===== config.mk =====
export PLATFORM = asap7
export DESIGN_NAME = usb_tx_serializer
export DESIGN_NICKNAME = d
export VERILOG_FILES = /design/src/rtl/usb_tx_serializer.sv
export SDC_FILE = /design/constraint.sdc
export NUM_CORES = 1
export LEC_CHECK = 0
export BUFFER_PORTS_ARGS = -buffer_cell BUFx2_ASAP7_75t_R
export CORE_MARGIN = 2.5
export CORE_UTILIZATION = 52
export CORNER = BC
export DETAILED_ROUTE_END_ITERATION = 12
export GPL_TIMING_DRIVEN = 0
export PLACE_DENSITY = 0.74
export SKIP_LAST_GASP = 1
export SYNTH_ARGS = -nofsm -noshare
export SYNTH_HDL_FRONTEND = slang
export SYNTH_SLANG_ARGS = --single-unit
export TNS_END_PERCENT = 20

===== constraint.sdc =====
# times in ps, capacitances in fF
create_clock -name clk_48 -period 180 [get_ports clk_48]
set_input_delay 18 -clock clk_48 [delete_from_list [all_inputs] [get_ports clk_48]]
set_output_delay 18 -clock clk_48 [all_outputs]
set_load 1 [all_outputs]

===== src/rtl/usb_tx_serializer.sv =====
// usb_tx_serializer: full-speed USB transmitter (SYNC, LSB-first data, bit stuffing, NRZI, EOP)
module usb_tx_serializer #(
    parameter int CLKS_PER_BIT = 4
) (
    input  logic       clk_48,
    input  logic       rst_n,
    input  logic       tx_start,
    input  logic [7:0] data_in,
    input  logic       data_in_valid,
    output logic       data_strobe,
    output logic       busy,
    output logic       tx_en,
    output logic       tx_j,
    output logic       tx_se0
);
    localparam int TW = $clog2(CLKS_PER_BIT);
    typedef enum logic [2:0] {IDLE, SYNC, DATA, EOP_SE0, EOP_J} state_t;
    state_t state, state_n;
    logic [TW-1:0] timer, timer_n;
    logic [2:0] bit_idx, bit_idx_n, ones, ones_n, ones_inc;
    logic [7:0] shreg, shreg_n;
    logic line, line_n, stuff, stuff_n;
    logic bit_end, sending, cur_bit, need_stuff, boundary, next_bit;
    always_comb begin
        bit_end = timer == TW'(CLKS_PER_BIT - 1);
        sending = state == SYNC || state == DATA;
        cur_bit = stuff ? 1'b0 : shreg[0];
        ones_inc = cur_bit ? ones + 3'd1 : 3'd0;
        need_stuff = ones_inc == 3'd6;
        boundary = stuff ? bit_idx == 3'd0 : bit_idx == 3'd7;
        next_bit = stuff ? shreg[0] : shreg[1];
        state_n = state;
        timer_n = (state == IDLE || bit_end) ? '0 : timer + TW'(1);
        bit_idx_n = bit_idx;
        ones_n = ones;
        shreg_n = shreg;
        line_n = line;
        stuff_n = stuff;
        data_strobe = 1'b0;
        tx_en = state != IDLE;
        busy = tx_en;
        tx_se0 = state == EOP_SE0;
        tx_j = sending ? line : 1'b1;
        if (state == IDLE) begin
            if (tx_start) begin
                state_n = SYNC;
                shreg_n = 8'h80;
                bit_idx_n = 3'd0;
                ones_n = 3'd0;
                stuff_n = 1'b0;
                line_n = 1'b0;
            end
        end else if (sending && bit_end) begin
            ones_n = ones_inc;
            if (need_stuff) begin
                stuff_n = 1'b1;
                line_n = ~line;
                shreg_n = shreg >> 1;
                bit_idx_n = bit_idx + 3'd1;
            end else if (boundary) begin
                stuff_n = 1'b0;
                bit_idx_n = 3'd0;
                if (data_in_valid) begin
                    data_strobe = 1'b1;
                    state_n = DATA;
                    shreg_n = data_in;
                    line_n = data_in[0] ? line : ~line;
                end else begin
                    state_n = EOP_SE0;
                end
            end else begin
                stuff_n = 1'b0;
                line_n = next_bit ? line : ~line;
                if (!stuff) begin
                    shreg_n = shreg >> 1;
                    bit_idx_n = bit_idx + 3'd1;
                end
            end
        end else if (state == EOP_SE0 && bit_end) begin
            bit_idx_n = bit_idx + 3'd1;
            state_n = bit_idx == 3'd1 ? EOP_J : EOP_SE0;
        end else if (state == EOP_J && bit_end) begin
            state_n = IDLE;
        end
    end
    always_ff @(posedge clk_48) begin
        if (!rst_n) begin
            state <= IDLE;
            timer <= '0;
            bit_idx <= 3'd0;
            ones <= 3'd0;
            shreg <= 8'h00;
            line <= 1'b1;
            stuff <= 1'b0;
        end else begin
            state <= state_n;
            timer <= timer_n;
            bit_idx <= bit_idx_n;
            ones <= ones_n;
            shreg <= shreg_n;
            line <= line_n;
            stuff <= stuff_n;
        end
    end
endmodule


==> results of run 1 <==
final timing paths:
kind	start	endpoint	slack [ps]	cells past startpoint
min	rst_n	line	6	3
max reg2reg	bit_idx[1]	shreg[1]	-19	7
min reg2reg	timer[0]	timer[0]	50	1
max	bit_idx[1]	data_strobe	-22	5
metrics by stage:
step	TNS (ps)	area [sq um]	std cells	hold slack, ps	worst slack (ps)
2_1_floorplan	-204.4	18.81	155	28.59	-23.71
3_3_place_gp	-343.1	21.20	213	44.04	-31.49
3_5_place_dp	-364.3	21.20	213	44.14	-32.97
4_1_cts	-226.5	22.70	229	3.772	-22.64
5_1_grt	-326.1	22.64	229	6.520	-25.59
6_report	-232.2	22.64	229	5.690	-21.53
report_power, final:
| group | internal, mW | switching (mW) |
|---|---|---|
| sequential | 0.189 | 0.00868 |
| combinational | 0.0658 | 0.0584 |
| clock | 0.0298 | 0.0555 |
| total | 0.284 | 0.123 |
timing repair:
action,4_1_cts,5_1_grt
resized for setup,7,0
endpoints found under the setup margin,21,19
pin swaps,6,9
setup buffers,12,1
area by class of cell:
type	instances	area (sq um)
Fill cell	179	11.04
Sequential cell	21	6.153
Inverter	22	0.9914
Clock buffer	4	0.2916
Buffer	8	0.6853
Multi-Input combinational cell	103	10.92
Timing Repair Buffer	29	2.377
Tap cell	42	1.225
tightest hold or removal path: stages:
cell	delay (ps)
BUFx2	11
INVx1	7
AO221x1	17
synth_stat cells, drive strengths merged:
library cell	number
AND2	9
AND3	12
AND4	3
AO21	8
AO22	1
AO221	3
AO32	12
AOI21	1
AOI211	1
AOI22	1
AOI221	1
BUF	9
DFFHQN	21
INV	22
NAND2	11
NOR2	6
OA21	9
OA211	8
OAI21	4
OR2	4
OR3	4
OR4	1
OR5	1
XNOR2	1
XOR2	2
state kept, by name, summed over array words and instances, names as in the netlist:
name     flops
bit_idx      3
timer        2
state        3
ones         3
stuff        1
line         1
shreg        8
kinds of logic after synthesis:
group | count (synthesis) | share of synthesized area (%)
simple gates | 51 | 25.04
compound gates | 49 | 30.39
xor+xnor | 3 | 2.558
buf+inv | 31 | 9.457
flops | 21 | 32.56
metal layers:
layer | vias up | share of wire (%) | GRT usage [%]
M6 | 0 | 0 | 0
M1 | 616 | - | -
M3 | 105 | 47 | 7.335
M7 | - | 0 | 0
M4 | 12 | 13 | 1.971
M2 | 779 | 37 | 8.369
M5 | 0 | 2.8 | 1.107
==> results by group, run 1 <==
Run status
  • Status: complete, but fails checks
  • Failing checks: negative setup slack

STA
  • Final hold vios: 0
  • Tmin final: 201.5 ps
  • Worst slew pin tran: 43.92 ps
  • Count of final setup violators: 18
  • Fmax: 4962 MHz
  • Slew Limit Headroom: 86.27%
  • Final worst slack: -21.53 ps
  • Fin crit share: 112.0%
  • Pins Over Slew Limit: 0
  • RSZ-0062 raised after global routing: true
  • Clk_skew: 3.143 ps

Drt
  • Final wirelength: 388 um
  • Post-DRT Antenna Nets: 0
  • M3 wire length: 182 um
  • DRT M2 WL: 144 um
  • M4 WL: 50 um
  • DRT iter0 DRCs: 35
  • First-pass detailed-route iteration total: 2
  • Avg WL per Cell: 1.694 um
  • Number of remaining DRC errors: 0
  • DR vias: 1512
  • Drt via density: 6.603

Finish
  • Share of cells above drive strength 1: 46.52%
  • Post-layout util: 67.23%
  • Final net count: 200
  • Area grow syn2layout: 20.39%
  • Most frequent cells in the layout: 24 x BUFx2, 20 x INVx1, 19 x DFFHQNx1
  • Commonest non-fill, non-tap cell in the layout: BUFx2
  • # diodes: 0

Clock network
  • Clock Path Buffers: 2
  • Clock sinks: 21
  • Clock Pin Slew Worst Setup and Hold Paths: 27 ps
  • Worst-Skew Late Latency: 35 ps
  • Cts-stage hold buffer count: 0
  • CTS tree: done
  • CTS HTree Levels: 1
  • Total CTS buffers: 3
  • Root buf cell: BUFx2

Pwr
  • Power Dens Cells: 17970 mW/mm^2
  • Leakage power: 15.23 nW
  • Total power: 406.8 uW
  • Maximum VDD drop: 5.678 mV

Logic synthesis
  • Syn_area_per_cell: 0.1213 sq um
  • Synthesis Warnings: 1
  • Synthesized Nets: 167
  • Largest cells by area after synthesis: DFFHQNx1 33%, AND3x1 5.1%, NAND2x1 5.1%
  • Sequential share of the synthesized area: 32.56%
  • #FFs+latches synth: 21
  • Mapped Cells: 155
  • Leading area contributor after synthesis: DFFHQNx1
  • Synth unique cells: 32
  • Post-synth top area share: 32.56%
  • Mapped Area: 18.81 sq um

GRT
  • First-pass GRT wire length: 621 um
  • Number of global-route vias before repair: 1375
  • Largest net degree at the start of global routing: 12
  • Gr ovfl total: 0
  • Global-route total usage across every layer: 3.860%

Setup path
  • CP startpoint kind: register
  • CP max-delay cell: DFFHQNx1
  • Crit path required time: 162 ps
  • WP data arrival: 184 ps
  • WS Path Type: reg2out
  • Number of buffers and inverters on the critical path: 1
  • CP Cell Sequence: AND3x1, AND2x4, OA21x2, AND4x1, BUFx3
  • CP endpoint kind: primary output
  • Crit path largest cell delay: 52 ps
  • CP max FO: 5
  • Cell family with most CP delay: simple AND/OR/NAND/NOR gates

Floorplan
  • Die Y: 11.01 um
  • Die ar.: 121.3 sq um
  • Core box area: 33.68 sq um
  • DIE WIDTH: 11.01 um
  • Io pins: 17
  • Initial Utilization: 55.84%
  • # rows: 21

Place
  • Number of port buffers: 16
  • Routability cong.: 0.5025
  • DP HPWL: 293.4 um

Flow run
  • Max_cap viols: 0

Min path
  • Worst min-delay path category: in2reg
Note: power is estimated with default switching activity, not from simulation.
==> run 2: changes to the inputs <==
- BUFFER_PORTS_ARGS: -buffer_cell BUFx2_ASAP7_75t_R -> -buffer_cell BUFx4_ASAP7_75t_R
- HOLD_SLACK_MARGIN: not set -> 6.0
- clock period: 180 -> 184 ps (I/O delays scaled with it)
==> run 2 against run 1 <==
Effect of this change: sequential cell count unchanged; first-iteration DRC count decreased by 34%; sequential power is essentially flat; core utilization rose by 3.9 points; cell count grew 2.2%; routed wire length grew 5.2%; largest power group unchanged; power rose by 0.97%; clock skew grew 0.065 ps; critical path depth did not move; die area unchanged; the run still ends with negative setup slack unresolved; sequential share of layout area fell by 1.5 points.
==> results by group, run 2 (synthesis gave the netlist of run 1 again) <==
Flow run
  • Max_cap viols: 0 (unchanged)

Place
  • Routability cong.: 0.5071 (was 0.5025)
  • DP HPWL: 301.4 um (was 293.4 um)
  • Placed Cells: 213 (unchanged)
  • Number of port buffers: 16 (unchanged)

Finish
  • Max reg flops: 8 (unchanged)
  • # diodes: 0 (unchanged)
  • Post-Layout Cell Count: 234 (was 229)
  • Post-layout util: 71.08% (was 67.23%)
  • Commonest non-fill, non-tap cell in the layout: INVx1 (was BUFx2)
  • Share of cells above drive strength 1: 48.44% (was 46.52%)
  • Top reg by flops: shreg (unchanged)
  • Most frequent cells in the layout: 20 x INVx1, 19 x DFFHQNx1, 18 x BUFx3 (was 24 x BUFx2, 20 x INVx1, 19 x DFFHQNx1)
  • Area grow syn2layout: 27.29% (was 20.39%)
  • Final net count: 205 (was 200)

Setup path
  • CP max-delay cell: DFFHQNx2 (was DFFHQNx1)
  • CP max FO: 6 (was 5)
  • WS Path Type: reg2out (unchanged)
  • CP Cell Sequence: NOR2x1, AND3x4, OA21x2, AND4x1, BUFx4f (was AND3x1, AND2x4, OA21x2, AND4x1, BUFx3)
  • WP data arrival: 188 ps (was 184 ps)
  • CP endpoint kind: primary output (unchanged)
  • Crit path required time: 166 ps (was 162 ps)
  • Crit path largest cell delay: 55 ps (was 52 ps)
  • CP startpoint kind: register (unchanged)

Min path
  • Worst min-delay path category: in2reg (unchanged)

Drt
  • DR vias: 1559 (was 1512)
  • First-pass detailed-route iteration total: 2 (unchanged)
  • Avg WL per Cell: 1.744 um (was 1.694 um)
  • Drt via density: 6.662 (was 6.603)
  • Final wirelength: 408 um (was 388 um)
  • DRT iter0 DRCs: 23 (was 35)
  • Post-DRT Antenna Nets: 0 (unchanged)
  • Number of remaining DRC errors: 0 (unchanged)

Floorplan
  • Io pins: 17 (unchanged)
  • Initial Utilization: 55.84% (unchanged)
  • Die Y: 11.01 um (unchanged)
  • Core box area: 33.68 sq um (unchanged)
  • # rows: 21 (unchanged)
  • DIE WIDTH: 11.01 um (unchanged)
  • Die ar.: 121.3 sq um (unchanged)

STA
  • Final hold vios: 0 (unchanged)
  • Final worst slack: -22.33 ps (was -21.53 ps)
  • Slew Limit Headroom: 86.46% (was 86.27%)
  • RSZ-0062 raised after global routing: true (unchanged)
  • Fin crit share: 112.1%
  • Count of final setup violators: 16 (was 18)
  • Fmax: 4847 MHz
  • Worst slew pin tran: 43.34 ps (was 43.92 ps)
  • Pins Over Slew Limit: 0 (unchanged)
  • Clk_skew: 3.207 ps (was 3.143 ps)
  • Tmin final: 206.3 ps

GRT
  • First-pass GRT wire length: 621 um (unchanged)
  • Global-route total usage across every layer: 3.842% (was 3.860%)
  • Largest net degree at the start of global routing: 12 (unchanged)
  • Number of global-route vias before repair: 1419 (was 1375)
  • Gr ovfl total: 0 (unchanged)

Clock network
  • Clock Pin Slew Worst Setup and Hold Paths: 28 ps (was 27 ps)
  • Worst-Skew Late Latency: 35 ps (about the same)
  • CTS tree: done (unchanged)
  • CTS HTree Levels: 1 (unchanged)
  • Root buf cell: BUFx2 (unchanged)
  • Clock sinks: 21 (unchanged)
  • Total CTS buffers: 3 (unchanged)
  • Clock Path Buffers: 2 (unchanged)

Pwr
  • Maximum VDD drop: 5.024 mV (was 5.678 mV)
  • Power Dens Cells: 17160 mW/mm^2 (was 17970 mW/mm^2)
  • Leakage power: 16.97 nW (was 15.23 nW)

Run status
  • Status: complete, but fails checks (unchanged)
  • Failing checks: negative setup slack (unchanged)
[run 2: changes by cell type in the layout (fill, tap and decap cells not counted), sizes merged]
| cell | previous run | this run |
|---|---|---|
| BUF | 41 | 46 |
[run 2: what timing repair did]
item | CTS | global route
hold buffers | 0 | 0
resized for setup | 7 | 8
setup buffers | 8 | 11
pin swaps | 5 | 12
endpoints found under the setup margin | 19 | 19
[run 2: per-layer routing]
| layer | GRT usage [%] | wire (um) | part of all wire (%) | up-vias |
|---|---|---|---|---|
| M7 | 0 | 0 | 0 | - |
| M6 | 0 | 0 | 0 | 0 |
| M5 | 1.174 | 10 | 2.5 | 0 |
| M4 | 2.037 | 48 | 12 | 12 |
| M3 | 7.809 | 205 | 50 | 90 |
| M2 | 7.625 | 143 | 35 | 831 |
| M1 | - | - | - | 626 |
[run 2: worst paths after layout]
check | from | end | slack, ps | cells past startpoint
worst min register to register | timer[0] | timer[0] | 50 | 1
worst max-delay path | bit_idx[0] | data_strobe | -22 | 5
worst min-delay path | rst_n | line | 8 | 3
worst max register to register | bit_idx[0] | shreg[5] | -18 | 7
[run 2: area by class of cell]
type,instances,area [sq um]
buffer,7,0.6561
sequential,21,6.153
inverter,22,1.006
fill,184,9.739
multi-input combinational,103,11.24
timing repair buffer,35,3.368
tap,42,1.225
clock buffer,4,0.2916
[run 2: report_power, final]
part / internal (mW) / switching [mW]
logic: 0.0752 / 0.0575
clock network: 0.0292 / 0.0545
registers: 0.184 / 0.0102
[run 2: critical path: cells and delay by family (launching register included)]
| kind | cells | cell delay, ps |
|---|---|---|
| AO/OA/AOI/OAI | 1 | 19 |
| AND/OR/NAND/NOR | 3 | 63 |
| buffers and inverters | 1 | 13 |
| flip-flops | 1 | 55 |
[run 2: metrics by stage]
step / hold slack [ps] / TNS [ps] / cell area [sq um] / setup slack (ps) / power, mW
2_1_floorplan: 28.99 / -154.5 / 18.81 / -19.71 / 0.2916
3_3_place_gp: 47.75 / -275.1 / 21.67 / -27.40 / 0.3180
4_1_cts: 7.609 / -223.3 / 22.77 / -20.74 / 0.4070
6_report: 7.729 / -195.4 / 23.94 / -22.33 / 0.4108
5_1_grt: 8.290 / -268.8 / 23.94 / -25.43 / 0.4206
3_5_place_dp: 48.05 / -295.3 / 21.67 / -29.81 / 0.3195
==> run 3: changes to the inputs <==
- CORE_MARGIN: 2.5 -> 1
- GPL_TIMING_DRIVEN: 0 -> not set
==> run 3 against run 2 <==
Effect of this change: the run still ends with negative setup slack unresolved; cell area increased by 1.4%; routed wire length decreased by 9.3%; setup slack worse by 3.3 ps; cell count grew 2.6%.
==> results by group, run 3 (synthesis gave the netlist of run 1 again) <==
Clock network
  • Root buf cell: BUFx2 (unchanged)
  • Clock sinks: 21 (unchanged)
  • CTS HTree Levels: 1 (unchanged)
  • CTS tree: done (unchanged)
  • Clock Pin Slew Worst Setup and Hold Paths: 28 ps (about the same)
  • Total CTS buffers: 3 (unchanged)
  • Cts-stage hold buffer count: 0 (unchanged)
  • Clock Path Buffers: 2 (unchanged)
  • Worst-Skew Late Latency: 36 ps (was 35 ps)

GRT
  • First-pass GRT wire length: 656 um (was 621 um)
  • Global-route total usage across every layer: 7.694% (was 3.842%)
  • Gr ovfl total: 0 (unchanged)
  • Number of global-route vias before repair: 1536 (was 1419)
  • Largest net degree at the start of global routing: 22 (was 12)

STA
  • Final hold vios: 0 (unchanged)
  • Setup_tns: -197.5 ps (was -195.4 ps)
  • Worst slew pin tran: 43.78 ps (was 43.34 ps)
  • Pins Over Slew Limit: 0 (unchanged)
  • Final worst slack: -25.65 ps (was -22.33 ps)
  • RSZ-0062 raised after global routing: true (unchanged)
  • Clk_skew: 2.903 ps (was 3.207 ps)
  • Slew Limit Headroom: 86.32% (was 86.46%)
  • Fmax: 4770 MHz (was 4847 MHz)
  • Tmin final: 209.6 ps (was 206.3 ps)
  • Count of final setup violators: 17 (was 16)
  • Min Hold Slack: 8.935 ps (was 7.729 ps)
  • Fin crit share: 113.9% (was 112.1%)

Place
  • Number of port buffers: 16 (unchanged)
  • DP HPWL: 278.9 um (was 301.4 um)
  • Routability cong.: 0.5058 (was 0.5071)
  • Pre-CTS WS: -15.00 ps (was -29.81 ps)
  • Post-DP Area: 23.11 sq um (was 21.67 sq um)

Min path
  • Worst min-delay path category: in2reg (unchanged)

Drt
  • DRT iter0 DRCs: 56 (was 23)
  • Number of remaining DRC errors: 0 (unchanged)
  • Final wirelength: 370 um (was 408 um)
  • DRT M2 WL: 150 um (was 143 um)
  • First-pass detailed-route iteration total: 4 (was 2)
  • Drt via density: 6.383 (was 6.662)
  • M4 WL: 27 um (was 48 um)
  • Avg WL per Cell: 1.542 um (was 1.744 um)
  • M3 wire length: 183 um (was 205 um)
  • Post-DRT Antenna Nets: 0 (unchanged)
  • DR vias: 1532 (was 1559)

Finish
  • Area grow syn2layout: 29.07% (was 27.29%)
  • Final Instance Area: 24.28 sq um (was 23.94 sq um)
  • Max reg flops: 8 (unchanged)
  • Top reg by flops: shreg (unchanged)
  • Most frequent cells in the layout: 29 x BUFx3, 21 x INVx1, 20 x DFFHQNx1 (was 20 x INVx1, 19 x DFFHQNx1, 18 x BUFx3)
  • # diodes: 0 (unchanged)
  • Share of cells above drive strength 1: 48.48% (was 48.44%)
  • Final net count: 211 (was 205)
  • Commonest non-fill, non-tap cell in the layout: BUFx3 (was INVx1)

Floorplan
  • Die ar.: 64.22 sq um (was 121.3 sq um)
  • DIE WIDTH: 8.014 um (was 11.01 um)
  • Core box area: 33.68 sq um (unchanged)
  • Die Y: 8.014 um (was 11.01 um)
  • Initial Utilization: 55.84% (unchanged)
  • Io pins: 17 (unchanged)
  • # rows: 21 (unchanged)

Pwr
  • Maximum VDD drop: 5.983 mV (was 5.024 mV)
  • Total power: 413.6 uW (was 410.8 uW)
  • Leakage power: 17.54 nW (was 16.97 nW)
  • Power Dens Cells: 17040 mW/mm^2 (was 17160 mW/mm^2)

Setup path
  • WS Path Type: reg2out (unchanged)
  • CP startpoint kind: register (unchanged)
  • Crit path required time: 166 ps (about the same)
  • CP max FO: 4 (was 6)
  • WP data arrival: 191 ps (was 188 ps)
  • CP endpoint kind: primary output (unchanged)

Run status
  • Failing checks: negative setup slack (unchanged)
  • Status: complete, but fails checks (unchanged)

Flow run
  • Max_cap viols: 0 (unchanged)
## run 3: metal layers
layer | vias to the layer above | GRT usage (%) | share of wire [%]
M3 | 90 | 16.28 | 49
M5 | 0 | 2.238 | 2.4
M1 | 638 | - | -
M4 | 12 | 1.823 | 7.3
M6 | 0 | 0 | 0
M2 | 792 | 16.90 | 41
M7 | - | 0 | 0
## run 3: repair_timing
action | CTS | global route
gates resized for setup | 4 | 3
pin swaps | 7 | 10
endpoints found under the setup margin | 16 | 19
setup buffers | 7 | 0
cloned | 0 | 0
## run 3: through the flow
step	utilization [%]	cells
6_report	72.08	240
3_5_place_dp	68.61	229
2_1_floorplan	-	155
5_1_grt	72.08	240
4_1_cts	71.56	240
3_3_place_gp	68.61	229
## run 3: final timing paths
path	slack (ps)	depth (start not counted)	from	end
hold / removal	9	2	rst_n	state[0]
setup / recovery	-26	6	bit_idx[0]	data_strobe
setup reg to reg	-17	7	bit_idx[0]	shreg[1]
hold reg to reg	51	2	shreg[3]	shreg[3]
## run 3: critical path: stages (launching register included)
cell	delay, ps
DFFHQNx2	52
NOR2x1	12
AND3x1	23
BUFx3	15
OA21x2	16
AND4x1	22
BUFx4f	14
## run 3: layout make-up
class	count	area, sq um
Multi-Input combinational cell	103	11.02
Timing Repair Buffer	48	4.622
Inverter	22	0.9769
Clock buffer	4	0.2916
Sequential cell	21	6.138
Fill cell	187	9.404
Tap cell	42	1.225
## run 3: report_power, final
part | total (mW) | switching [mW] | leakage, nW | internal [mW]
sequential | 0.192 | 0.00807 | 3.46 | 0.184
clock | 0.0843 | 0.0551 | 0.174 | 0.0292
combinational | 0.137 | 0.0588 | 13.9 | 0.0782
